[config.mk]
export PLATFORM = ihp-sg13g2
export DESIGN_NAME = serial_add_sub
export DESIGN_NICKNAME = d
export VERILOG_FILES = /design/src/rtl/add_pkg.sv /design/src/rtl/digit_adder.sv /design/src/rtl/serial_add_sub.sv
export SDC_FILE = /design/constraint.sdc
export NUM_CORES = 1
export LEC_CHECK = 0
export BUFFER_PORTS_ARGS = -buffer_cell sg13g2_buf_4
export CORE_MARGIN = 20
export CORE_UTILIZATION = 55
export CTS_CLUSTER_SIZE = 4
export DETAILED_ROUTE_END_ITERATION = 16
export PLACE_DENSITY_LB_ADDON = 0.15
export SLEW_MARGIN = 20
export SYNTH_ARGS = -nofsm -noshare
export SYNTH_HDL_FRONTEND = slang
export SYNTH_SLANG_ARGS = --single-unit
export TNS_END_PERCENT = 30
[constraint.sdc]
create_clock -name clk -period 1.4 [get_ports clk]
set_input_delay 0.42 -clock clk [delete_from_list [all_inputs] [get_ports clk]]
set_output_delay 0.42 -clock clk [all_outputs]
set_load 0.02 [all_outputs]
[src/rtl/add_pkg.sv]
// Shared definitions for the digit-serial adder/subtractor: FSM encoding, counter sizing
// and parameter legality.
package add_pkg;

  typedef enum logic [1:0] {
    StIdle = 2'd0,
    StRun  = 2'd1,
    StDone = 2'd2
  } state_e;

  // Digit counter width; a single-digit configuration still gets a 1-bit counter.
  function automatic int unsigned cnt_width(input int unsigned ndig);
    return (ndig <= 1) ? 1 : $clog2(ndig);
  endfunction

  function automatic bit params_ok(input int unsigned width, input int unsigned digit);
    return (width >= 2) && (digit >= 1) && ((width % digit) == 0);
  endfunction

endpackage

[src/rtl/digit_adder.sv]
// Combinational DIGIT-bit ripple chain of full-adder cells; also exposes the carry into the
// top bit so the caller can form signed overflow.
module digit_adder #(
  parameter int unsigned DIGIT = 2
) (
  input  logic [DIGIT-1:0] a,
  input  logic [DIGIT-1:0] b,
  input  logic             cin,
  output logic [DIGIT-1:0] s,
  output logic             co,
  output logic             c_msb
);

  logic [DIGIT:0] c;

  always_comb begin
    c    = '0;
    s    = '0;
    c[0] = cin;
    for (int i = 0; i < DIGIT; i++) begin
      s[i]     = a[i] ^ b[i] ^ c[i];
      c[i + 1] = (a[i] & b[i]) | (c[i] & (a[i] ^ b[i]));
    end
  end

  assign co    = c[DIGIT];
  assign c_msb = c[DIGIT-1];

endmodule

[src/rtl/serial_add_sub.sv]
// Multi-cycle adder/subtractor: one DIGIT-bit slice per clock, LSB digit first, with a
// valid/ready handshake on both operand and result sides.
module serial_add_sub
  import add_pkg::*;
#(
  parameter int unsigned WIDTH = 8,
  parameter int unsigned DIGIT = 2
) (
  input  logic             clk,
  input  logic             rst_n,
  input  logic             flush,
  input  logic             in_valid,
  output logic             in_ready,
  input  logic [WIDTH-1:0] a,
  input  logic [WIDTH-1:0] b,
  input  logic             cin,
  input  logic             sub,
  output logic             out_valid,
  input  logic             out_ready,
  output logic [WIDTH-1:0] sum,
  output logic             cout,
  output logic             ovf
);

  localparam int unsigned NDIG = WIDTH / DIGIT;
  localparam int unsigned CW   = cnt_width(NDIG);
  localparam int unsigned IW   = $clog2(WIDTH);
  localparam logic [CW-1:0] LastCnt = CW'(NDIG - 1);

  if (!params_ok(WIDTH, DIGIT)) begin : g_bad_params
    $fatal(1, "serial_add_sub: WIDTH must be >= 2 and a multiple of DIGIT");
  end

  state_e           state_q, state_d;
  logic [CW-1:0]    cnt_q, cnt_d;
  logic             carry_q, carry_d;
  logic [WIDTH-1:0] a_q, a_d;
  logic [WIDTH-1:0] b_q, b_d;
  logic [WIDTH-1:0] sum_q, sum_d;
  logic             cout_q, cout_d;
  logic             ovf_q, ovf_d;
  logic             out_valid_q, out_valid_d;
  logic             in_ready_q, in_ready_d;

  logic [IW-1:0]    lsb;
  logic [DIGIT-1:0] dig_a, dig_b, dig_s;
  logic             dig_co, dig_cmsb;

  assign lsb   = IW'(int'(cnt_q) * DIGIT);
  assign dig_a = a_q[lsb +: DIGIT];
  assign dig_b = b_q[lsb +: DIGIT];

  digit_adder #(
    .DIGIT(DIGIT)
  ) u_digit_adder (
    .a    (dig_a),
    .b    (dig_b),
    .cin  (carry_q),
    .s    (dig_s),
    .co   (dig_co),
    .c_msb(dig_cmsb)
  );

  always_comb begin
    state_d     = state_q;
    cnt_d       = cnt_q;
    carry_d     = carry_q;
    a_d         = a_q;
    b_d         = b_q;
    sum_d       = sum_q;
    cout_d      = cout_q;
    ovf_d       = ovf_q;
    out_valid_d = out_valid_q;

    if (flush) begin
      // Abort keeps the last result visible but discards all in-flight state.
      state_d     = StIdle;
      out_valid_d = 1'b0;
      carry_d     = 1'b0;
      cnt_d       = '0;
    end else begin
      unique case (state_q)
        StIdle: begin
          if (in_valid && in_ready_q) begin
            a_d     = a;
            b_d     = sub ? ~b : b;
            carry_d = cin;
            cnt_d   = '0;
            sum_d   = '0;
            state_d = StRun;
          end
        end
        StRun: begin
          sum_d[lsb +: DIGIT] = dig_s;
          carry_d             = dig_co;
          if (cnt_q == LastCnt) begin
            cout_d      = dig_co;
            ovf_d       = dig_co ^ dig_cmsb;
            out_valid_d = 1'b1;
            state_d     = StDone;
          end else begin
            cnt_d = cnt_q + 1'b1;
          end
        end
        StDone: begin
          if (out_ready) begin
            out_valid_d = 1'b0;
            state_d     = StIdle;
          end
        end
        default: state_d = StIdle;
      endcase
    end

    // Registered copy of "next state is IDLE" so in_ready stays low throughout reset.
    in_ready_d = (state_d == StIdle);
  end

  always_ff @(posedge clk or negedge rst_n) begin
    if (!rst_n) begin
      state_q     <= StIdle;
      cnt_q       <= '0;
      carry_q     <= 1'b0;
      a_q         <= '0;
      b_q         <= '0;
      sum_q       <= '0;
      cout_q      <= 1'b0;
      ovf_q       <= 1'b0;
      out_valid_q <= 1'b0;
      in_ready_q  <= 1'b0;
    end else begin
      state_q     <= state_d;
      cnt_q       <= cnt_d;
      carry_q     <= carry_d;
      a_q         <= a_d;
      b_q         <= b_d;
      sum_q       <= sum_d;
      cout_q      <= cout_d;
      ovf_q       <= ovf_d;
      out_valid_q <= out_valid_d;
      in_ready_q  <= in_ready_d;
    end
  end

  assign in_ready  = in_ready_q;
  assign out_valid = out_valid_q;
  assign sum       = sum_q;
  assign cout      = cout_q;
  assign ovf       = ovf_q;

endmodule
==> key figures, run 1 <==
Outcome
  • Status: complete, no violations

Critical path
  • Worst-path maximum fanout: 5
  • RR Endpoint: sum[1]
  • R2R depth: 5
  • Critical Path End Type: register
  • Type of origin of the critical path: register
  • CP Class: register to register
  • CP Launch Point: cnt_q[1]
  • Reg-to-reg slack, setup: 0.12 ns
  • Reg-to-Reg Start: cnt_q[1]
  • Arrival @ worst endpoint: 1.38 ns
  • Critical Path RT: 1.50 ns
  • CP Capture Point: sum[1]

STA
  • Slew Viols, Final: 0
  • Worst slew margin: 90.1%
  • Final period util: 91.3%
  • Max frequency: 783 MHz
  • Clock period minus worst slack: 1.28 ns
  • Clock Skews: 0.00435 ns
  • Setup violators final: 0
  • RSZ-0062 raised after global routing: no
  • Final setup TNS: 0 ns
  • Smallest setup slack after layout: 0.122 ns
  • Max-fanout violation count: 0
  • Hold WS: 0.289 ns
  • Final hold viol count: 0
  • Actual slew at the worst max-slew pin: 0.247 ns

Power
  • P_int: 1.95 mW
  • Combinational power share: 17.3%
  • Leak pwr: 108 nW
  • Power Total: 2.45 mW
  • Pwr Density: 671 mW/mm2
  • Peak supply drop: 8.71 mV
  • Switching share of power: 20.4%
  • Clock share of power: 19.7%
  • NetSw: 0.500 mW
  • Seq pwr share: 63.0%

Synth
  • Syn_nets: 172
  • Synthesized flop and latch total: 33
  • Seq/Total Area, Yosys: 54.4%
  • Cell accounting for the most synthesized area: dfrbpq_1
  • Synth warn: 1
  • Synth top area cells: dfrbpq_1 (54%), mux2_1 (7.3%), o21ai_1 (6.1%)
  • Synth Cell Area: 0.00297 mm2
  • Synth cell types: 26
  • Share of the synthesized area in the top cell type: 54.4%
  • Synthesized area per cell: 19.9 um2
  • Synthesized instance count: 149

Layout
  • Commonest non-fill, non-tap cell in the layout: buf_4
  • Commonest non-fill, non-tap cells in the layout: buf_4 (43), dfrbpq_1 (33), o21ai_1 (20)
  • N_diodes: 0
  • Nets: 225
  • Number of fill cells: 219
  • Share of cells above drive strength 1: 23.2%
  • Fin util: 73.6%
  • Area Overhead vs Synth: 23.0%

Floorplanning
  • I/O pins: 35
  • Initial Util: 59.9%
  • Die X: 114 um
  • Tapcells: 0
  • Die H: 114 um
  • Core area: 0.00496 mm2
  • Full die area: 0.0129 mm2
  • Rows: 18

CTS
  • Hold_buf cts: 0
  • TritonCTS buffer count: 9
  • H-tree levels: 3
  • Setup Fix Bufs, Post-CTS: 0
  • Latest clock arrival within the worst-skew pair: 0.22 ns
  • Root buffer cell: buf_4
  • Post_cts resized: 0
  • Clock transition at the registers of the reported paths: 0.04 ns
  • Clock tree from TritonCTS: done
  • CTS Sinks: 33
  • Clock buffer depth: 2

Detailed routing
  • Post-detailed-routing wire length: 5.09 mm
  • Initial DRC Count: 90
  • DRC: 0
  • ANT nets after route: 0
  • Via density per instance: 5.94
  • Vias: 1229
  • Drt first pass iters: 4
  • Wirelength per Cell: 24.6 um

Global route
  • Vias in the first global route: 1297
  • Gr ovfl total: 0
  • First-pass GRT wire length: 8.32 mm
  • Pin count of the biggest net entering global routing: 9
  • Initial antenna violation count: 0
  • All-Layer GR Usage: 6.06%

Placed design
  • GPL Wtd Cong: 0.518
  • Port-buffer cells: 34
  • Dpl ws: 0.0893 ns
  • Detail Placement HPWL: 4.08 mm

Min path
  • Worst hold path type: register to register

Job
  • Maximum capacitance violations: 0
## worst min path at each step
| stage | slack, ns | start | to | cells past startpoint |
|---|---|---|---|---|
| finish | 0.29 | ovf | ovf | 2 |
| global route | 0.31 | b_q[2] | b_q[2] | 2 |
| CTS | 0.29 | ovf | ovf | 2 |
| detailed placement | 0.28 | b_q[2] | b_q[2] | 2 |
| global placement | 0.27 | cout | cout | 2 |
| floorplan | 0.26 | b_q[4] | b_q[4] | 2 |
## per-stage QoR
step,instances,cell area (um2)
floorplan,149,2970
global placement,191,3490
finish,207,3660
global route,207,3660
CTS,207,3660
detailed placement,191,3490
## routing by layer
metal,global-route usage (%),wire length [um],vias to the layer above
Metal2,16.1,2700,539
Metal4,0.0760,186,2
Metal5,0,14,-
Metal1,-,-,661
Metal3,8.98,2190,27
## power by group through the flow
stage,clock (mW),sequential (mW),combinational (mW)
after floorplan,0,1.56,0.261
after global placement,0,1.56,0.410
after detailed placement,0,1.56,0.426
after CTS,0.495,1.55,0.428
after global routing,0.539,1.56,0.466
final,0.485,1.55,0.424
## flip-flops by register name, indices dropped and copies added (netlist names)
register / count
cout: 1
b_q: 8
in_ready: 1
ovf: 1
a_q: 8
carry_q: 1
sum: 8
cnt_q: 2
out_valid: 1
state_q: 2
## critical path, cell delays in order (launching register included)
cell and delay [ns]:
dfrbpq_1 0.30, mux4_1 0.32, o21ai_1 0.16, nand2_2 0.09, xnor2_1 0.15, mux2_1 0.14
## cells by family after synthesis
group | synth area share [%]
buffers and inverters | 4.33
AND/OR/NAND/NOR | 14.3
multiplexers | 13.1
AO/OA/AOI/OAI | 8.00
flip-flops | 54.4
XOR/XNOR | 5.86
## cell usage after synthesis
cell type / n
xnor2_1: 11
nor4_2: 1
a21oi_1: 5
mux2_1: 12
nand4_1: 4
nand3_1: 5
nand2_1: 18
nor2_1: 7
dfrbpq_1: 33
and3_1: 1
buf_2: 1
xor2_1: 1
nor2b_1: 1
mux4_1: 4
and2_1: 4
inv_1: 3
or4_1: 1
nand2_2: 1
buf_16: 1
buf_1: 8
o21ai_1: 20
nor4_1: 2
mux2_2: 1
a22oi_1: 1
nor3_1: 1
or2_1: 2
## layout make-up
class / instances / area [um2] / share of cell area, %
repair buffers: 52 / 628 / 17.2
clock inverters: 7 / 38.1 / 1.04
inverters: 3 / 16.3 / 0.447
clock buffers: 9 / 131 / 3.57
multi-input cells: 103 / 1230 / 33.5
flip-flops and latches: 33 / 1620 / 44.2
Note: power is estimated with default switching activity, not from simulation.
==> inputs of run 2 (changes only) <==
--- a/config.mk
+++ b/config.mk
@@ -10,7 +10,7 @@
 export CORE_UTILIZATION = 55
 export CTS_CLUSTER_SIZE = 4
 export DETAILED_ROUTE_END_ITERATION = 16
-export PLACE_DENSITY_LB_ADDON = 0.15
+export PLACE_DENSITY = 0.83
 export SLEW_MARGIN = 20
 export SYNTH_ARGS = -nofsm -noshare
 export SYNTH_HDL_FRONTEND = slang
==> key figures, run 2 (synthesis results as in run 1) <==
Critical path
  • Critical-path top delay cell: mux4_1
  • Worst path cell trace: mux4_1 -> o21ai_1 -> nand2_2 -> xnor2_1 -> mux2_1
  • CP max stage delay: 0.30 ns
  • Arrival @ worst endpoint: 1.35 ns
  • CP Class: register to register
  • Critical Path RT: 1.50 ns
  • Worst-path maximum fanout: 4
  • Critical Path End Type: register
  • Worst Path Buf+Inv: 0
  • RR Endpoint: sum[3]
  • Reg-to-Reg Start: cnt_q[1]
  • Type of origin of the critical path: register
  • Reg-to-reg slack, setup: 0.15 ns
  • R2R depth: 5
  • Crit path max-delay family: multiplexers

Floorplanning
  • Die X: 114 um
  • Die H: 114 um
  • Initial Util: 59.9%
  • I/O pins: 35
  • Core area: 0.00496 mm2
  • Rows: 18
  • Full die area: 0.0129 mm2
  • Tapcells: 0

STA
  • Clock period minus worst slack: 1.25 ns
  • Clock Skews: 0.00467 ns
  • Worst slew margin: 91.3%
  • Setup violators final: 0
  • Slew Viols, Final: 0
  • Final period util: 89.2%
  • RSZ-0062 raised after global routing: no
  • Final setup TNS: 0 ns
  • Max frequency: 801 MHz
  • Actual slew at the worst max-slew pin: 0.218 ns
  • Max-fanout violation count: 0
  • Hold WS: 0.287 ns
  • Final hold viol count: 0

CTS
  • Hold_buf cts: 0
  • Post_cts resized: 0
  • Setup Fix Bufs, Post-CTS: 0
  • Root buffer cell: buf_4
  • Clock buffer depth: 2
  • Clock tree from TritonCTS: done
  • CTS Sinks: 33
  • H-tree levels: 3
  • TritonCTS buffer count: 9
  • Latest clock arrival within the worst-skew pair: 0.22 ns
  • Clock transition at the registers of the reported paths: 0.04 ns

Global route
  • Pin count of the biggest net entering global routing: 9
  • Vias in the first global route: 1252
  • All-Layer GR Usage: 6.08%
  • First-pass GRT wire length: 8.19 mm
  • Initial antenna violation count: 0
  • Gr ovfl total: 0

Placed design
  • GPL Wtd Cong: 0.529
  • Detail Placement HPWL: 4.13 mm
  • Port-buffer cells: 34
  • Dpl cell area: 0.00349 mm2

Power
  • Combinational power share: 17.4%
  • NetSw: 0.487 mW
  • Seq pwr share: 63.2%
  • Peak supply drop: 3.41 mV
  • Pwr Density: 668 mW/mm2
  • Leak pwr: 109 nW
  • P_int: 1.95 mW
  • Switching share of power: 19.9%
  • Clock share of power: 19.5%

Detailed routing
  • Initial DRC Count: 59
  • Wirelength per Cell: 24.3 um
  • DRC: 0
  • Vias: 1213
  • Detail Route Metal4 WL: 201 um
  • Drt first pass iters: 4
  • ANT nets after route: 0
  • Post-detailed-routing wire length: 5.04 mm
  • Metal3 wire length: 2.15 mm
  • Via density per instance: 5.86
  • Metal2 wire length: 2.69 mm

Min path
  • Worst hold path type: register to register
  • Hold Crit Endpoint: ovf
  • WHS Path Cells: 2
  • Hold path startpoint: ovf

Layout
  • Number of fill cells: 212
  • Area Overhead vs Synth: 23.0%
  • N_diodes: 0
  • Commonest non-fill, non-tap cell in the layout: buf_4
  • Layout Cell Area excl Fill: 0.00365 mm2
  • Nets: 225
  • Share of cells above drive strength 1: 22.7%
  • Commonest non-fill, non-tap cells in the layout: buf_4 (43), dfrbpq_1 (33), o21ai_1 (20)

Outcome
  • Status: complete, no violations

Job
  • Maximum capacitance violations: 0
## run 2: worst register-to-register path, stage delays in order, from the launching register on
cell,delay [ns]
dfrbpq_1,0.24
mux4_1,0.30
o21ai_1,0.18
nand2_2,0.10
xnor2_1,0.16
mux2_1,0.14
## run 2: stage by stage
stage / utilization (%) / cells / worst slack (ns) / total power, mW
after global routing: 73.6 / 207 / 0.0612 / 2.55
after floorplan: - / 149 / 0.186 / 1.82
after detailed placement: 70.2 / 191 / 0.0992 / 1.98
after CTS: 73.6 / 207 / 0.142 / 2.45
after global placement: 70.2 / 191 / 0.141 / 1.96
final: 73.6 / 207 / 0.151 / 2.44
## run 2: worst max-delay path by stage
stage,start,to,slack (ns),cells past startpoint
global route,cnt_q[1],sum[3],0.06,5
detailed placement,in_valid,b_q[0],0.1,7
finish,cnt_q[1],sum[3],0.15,5
floorplan,flush,sum[0],0.19,6
global placement,in_valid,sum[3],0.14,6
CTS,cnt_q[1],sum[3],0.14,5
## run 2: cell type report
cell class	instances	area [um2]	share of cell area, %
Multi-Input combinational cell	103	1230	33.6
Inverter	3	16.3	0.447
Clock buffer	9	131	3.57
Timing Repair Buffer	52	626	17.1
Clock inverter	7	38.1	1.04
Sequential cell	33	1620	44.2
## run 2: layer usage
| layer | global-route usage, % | up-vias | share of wire, % |
|---|---|---|---|
| Metal1 | - | 660 | - |
| Metal2 | 16.2 | 522 | 53 |
| Metal3 | 8.98 | 31 | 43 |
| Metal4 | 0.152 | 0 | 4.0 |
| Metal5 | 0 | - | 0 |
## run 2: power by group through the flow
stage               sequential (mW)  combinational (mW)  clock, mW
floorplan                      1.56               0.261          0
global placement               1.55               0.410          0
detailed placement             1.56               0.425          0
CTS                            1.54               0.427      0.483
global route                   1.55               0.469      0.525
finish                         1.54               0.424      0.475
==> inputs of run 3 (changes only) <==
==> constraint.sdc (replaced) <==
create_clock -name clk -period 1.37 [get_ports clk]
set_input_delay 0.411 -clock clk [delete_from_list [all_inputs] [get_ports clk]]
set_output_delay 0.411 -clock clk [all_outputs]
set_load 0.02 [all_outputs]
==> key figures, run 3 (synthesis results as in run 1) <==
STA
  • Worst slew margin: 90.6%
  • Clock Skews: 0.00542 ns
  • Max frequency: 830 MHz
  • Setup violators final: 0
  • Final hold viol count: 0
  • Smallest setup slack after layout: 0.165 ns
  • Actual slew at the worst max-slew pin: 0.235 ns
  • Max-fanout violation count: 0
  • Final period util: 87.9%
  • Slew Viols, Final: 0
  • Clock period minus worst slack: 1.20 ns
  • RSZ-0062 raised after global routing: no
  • Final setup TNS: 0 ns

CTS
  • Clock tree from TritonCTS: done
  • CTS Sinks: 33
  • Root buffer cell: buf_4
  • Latest clock arrival within the worst-skew pair: 0.21 ns
  • TritonCTS buffer count: 9
  • H-tree levels: 3
  • Clock buffer depth: 2
  • Clock transition at the registers of the reported paths: 0.04 ns

Critical path
  • Worst Path Buf+Inv: 0
  • Critical Path End Type: register
  • Reg-to-Reg Start: cnt_q[1]
  • CP max stage delay: 0.30 ns
  • Worst path cell trace: mux4_1 -> o21ai_1 -> nand2_2 -> xnor2_1 -> mux2_1
  • Crit path max-delay family: multiplexers
  • Arrival @ worst endpoint: 1.30 ns
  • CP Launch Point: cnt_q[1]
  • R2R depth: 5
  • Critical Path RT: 1.46 ns
  • Reg-to-reg slack, setup: 0.17 ns
  • Critical-path top delay cell: mux4_1
  • RR Endpoint: sum[7]
  • Type of origin of the critical path: register
  • CP Class: register to register
  • Worst-path maximum fanout: 5

Power
  • Switching share of power: 19.9%
  • Leak pwr: 107 nW
  • Seq pwr share: 63.2%
  • Pwr Density: 680 mW/mm2
  • Combinational power share: 17.6%
  • P_int: 2.00 mW
  • Peak supply drop: 4.97 mV
  • NetSw: 0.497 mW
  • Clock share of power: 19.2%

Placed design
  • Placed insts: 191
  • GPL Wtd Cong: 0.526
  • Dpl ws: 0.0775 ns
  • Detail Placement HPWL: 4.22 mm
  • Port-buffer cells: 34

Min path
  • Worst hold path type: register to register
  • WHS Path Cells: 2
  • Hold path startpoint: b_q[5]
  • Hold Crit Endpoint: b_q[5]

Floorplanning
  • Full die area: 0.0129 mm2
  • Die H: 114 um
  • I/O pins: 35
  • Rows: 18
  • Die X: 114 um
  • Tapcells: 0
  • Core area: 0.00496 mm2
  • Initial Util: 59.9%

Layout
  • Fin cells: 209
  • Commonest non-fill, non-tap cells in the layout: buf_4 (44), dfrbpq_1 (32), o21ai_1 (20)
  • Share of cells above drive strength 1: 23.9%
  • Commonest non-fill, non-tap cell in the layout: buf_4
  • Nets: 227
  • N_diodes: 0
  • Area Overhead vs Synth: 23.8%

Outcome
  • Status: complete, no violations

Global route
  • Gr ovfl total: 0
  • Vias in the first global route: 1291
  • Pin count of the biggest net entering global routing: 9
  • Initial antenna violation count: 0
  • All-Layer GR Usage: 5.89%
  • First-pass GRT wire length: 8.19 mm

Detailed routing
  • Wirelength per Cell: 24.8 um
  • Drt first pass iters: 4
  • Post-detailed-routing wire length: 5.17 mm
  • Vias: 1263
  • Via density per instance: 6.04
  • Initial DRC Count: 106
  • DRC: 0
  • ANT nets after route: 0

Job
  • Maximum capacitance violations: 0
run 3: routing by layer:
layer	up-vias	global-route usage (%)	wire length (um)	share of wire (%)
Metal5	-	0	0	0
Metal3	25	8.58	2130	41
Metal4	0	0	117	2.3
Metal1	671	-	-	-
Metal2	567	15.9	2930	57
run 3: worst max path at each step:
stage	cells past startpoint	endpoint	slack, ns
2_1_floorplan	6	sum[0]	0.17
3_3_place_gp	5	sum[1]	0.11
3_5_place_dp	7	b_q[2]	0.08
4_1_cts	5	sum[7]	0.08
5_1_grt	5	sum[7]	0.07
6_report	5	sum[7]	0.17
run 3: stage by stage:
step | power (mW) | hold slack, ns | instance area [um2] | utilization, %
finish | 2.50 | 0.290 | 3680 | 74.1
global route | 2.60 | 0.310 | 3680 | 74.1
CTS | 2.51 | 0.290 | 3660 | 73.8
detailed placement | 2.03 | 0.279 | 3490 | 70.4
global placement | 2.01 | 0.273 | 3490 | 70.4
floorplan | 1.86 | 0.262 | 2970 | -
run 3: what timing repair did:
| item | CTS | global route |
|---|---|---|
| hold buffers | 0 | 0 |
| setup buffers | 0 | 2 |
| resized for setup | 0 | 1 |
| setup endpoints to repair | 0 | 3 |
run 3: power by group through the flow:
stage / registers, mW / clock network (mW) / logic (mW)
after floorplan: 1.59 / 0 / 0.267
after global placement: 1.59 / 0 / 0.417
after detailed placement: 1.60 / 0 / 0.433
after CTS: 1.58 / 0.491 / 0.434
after global routing: 1.59 / 0.525 / 0.481
final: 1.58 / 0.481 / 0.440
run 3: layout make-up:
class                      count  area (um2)
clock inverter                 7        38.1
sequential                    33        1620
multi-input combinational    103        1230
clock buffer                   9         131
fill                         215        1280
timing repair buffer          54         650
inverter                       3        16.3
run 3: worst reg2reg max path, stage delays in order (launching register included):
cell and delay, ns:
dfrbpq_2 0.25, mux4_1 0.30, o21ai_1 0.16, nand2_2 0.10
xnor2_1 0.15, mux2_1 0.14
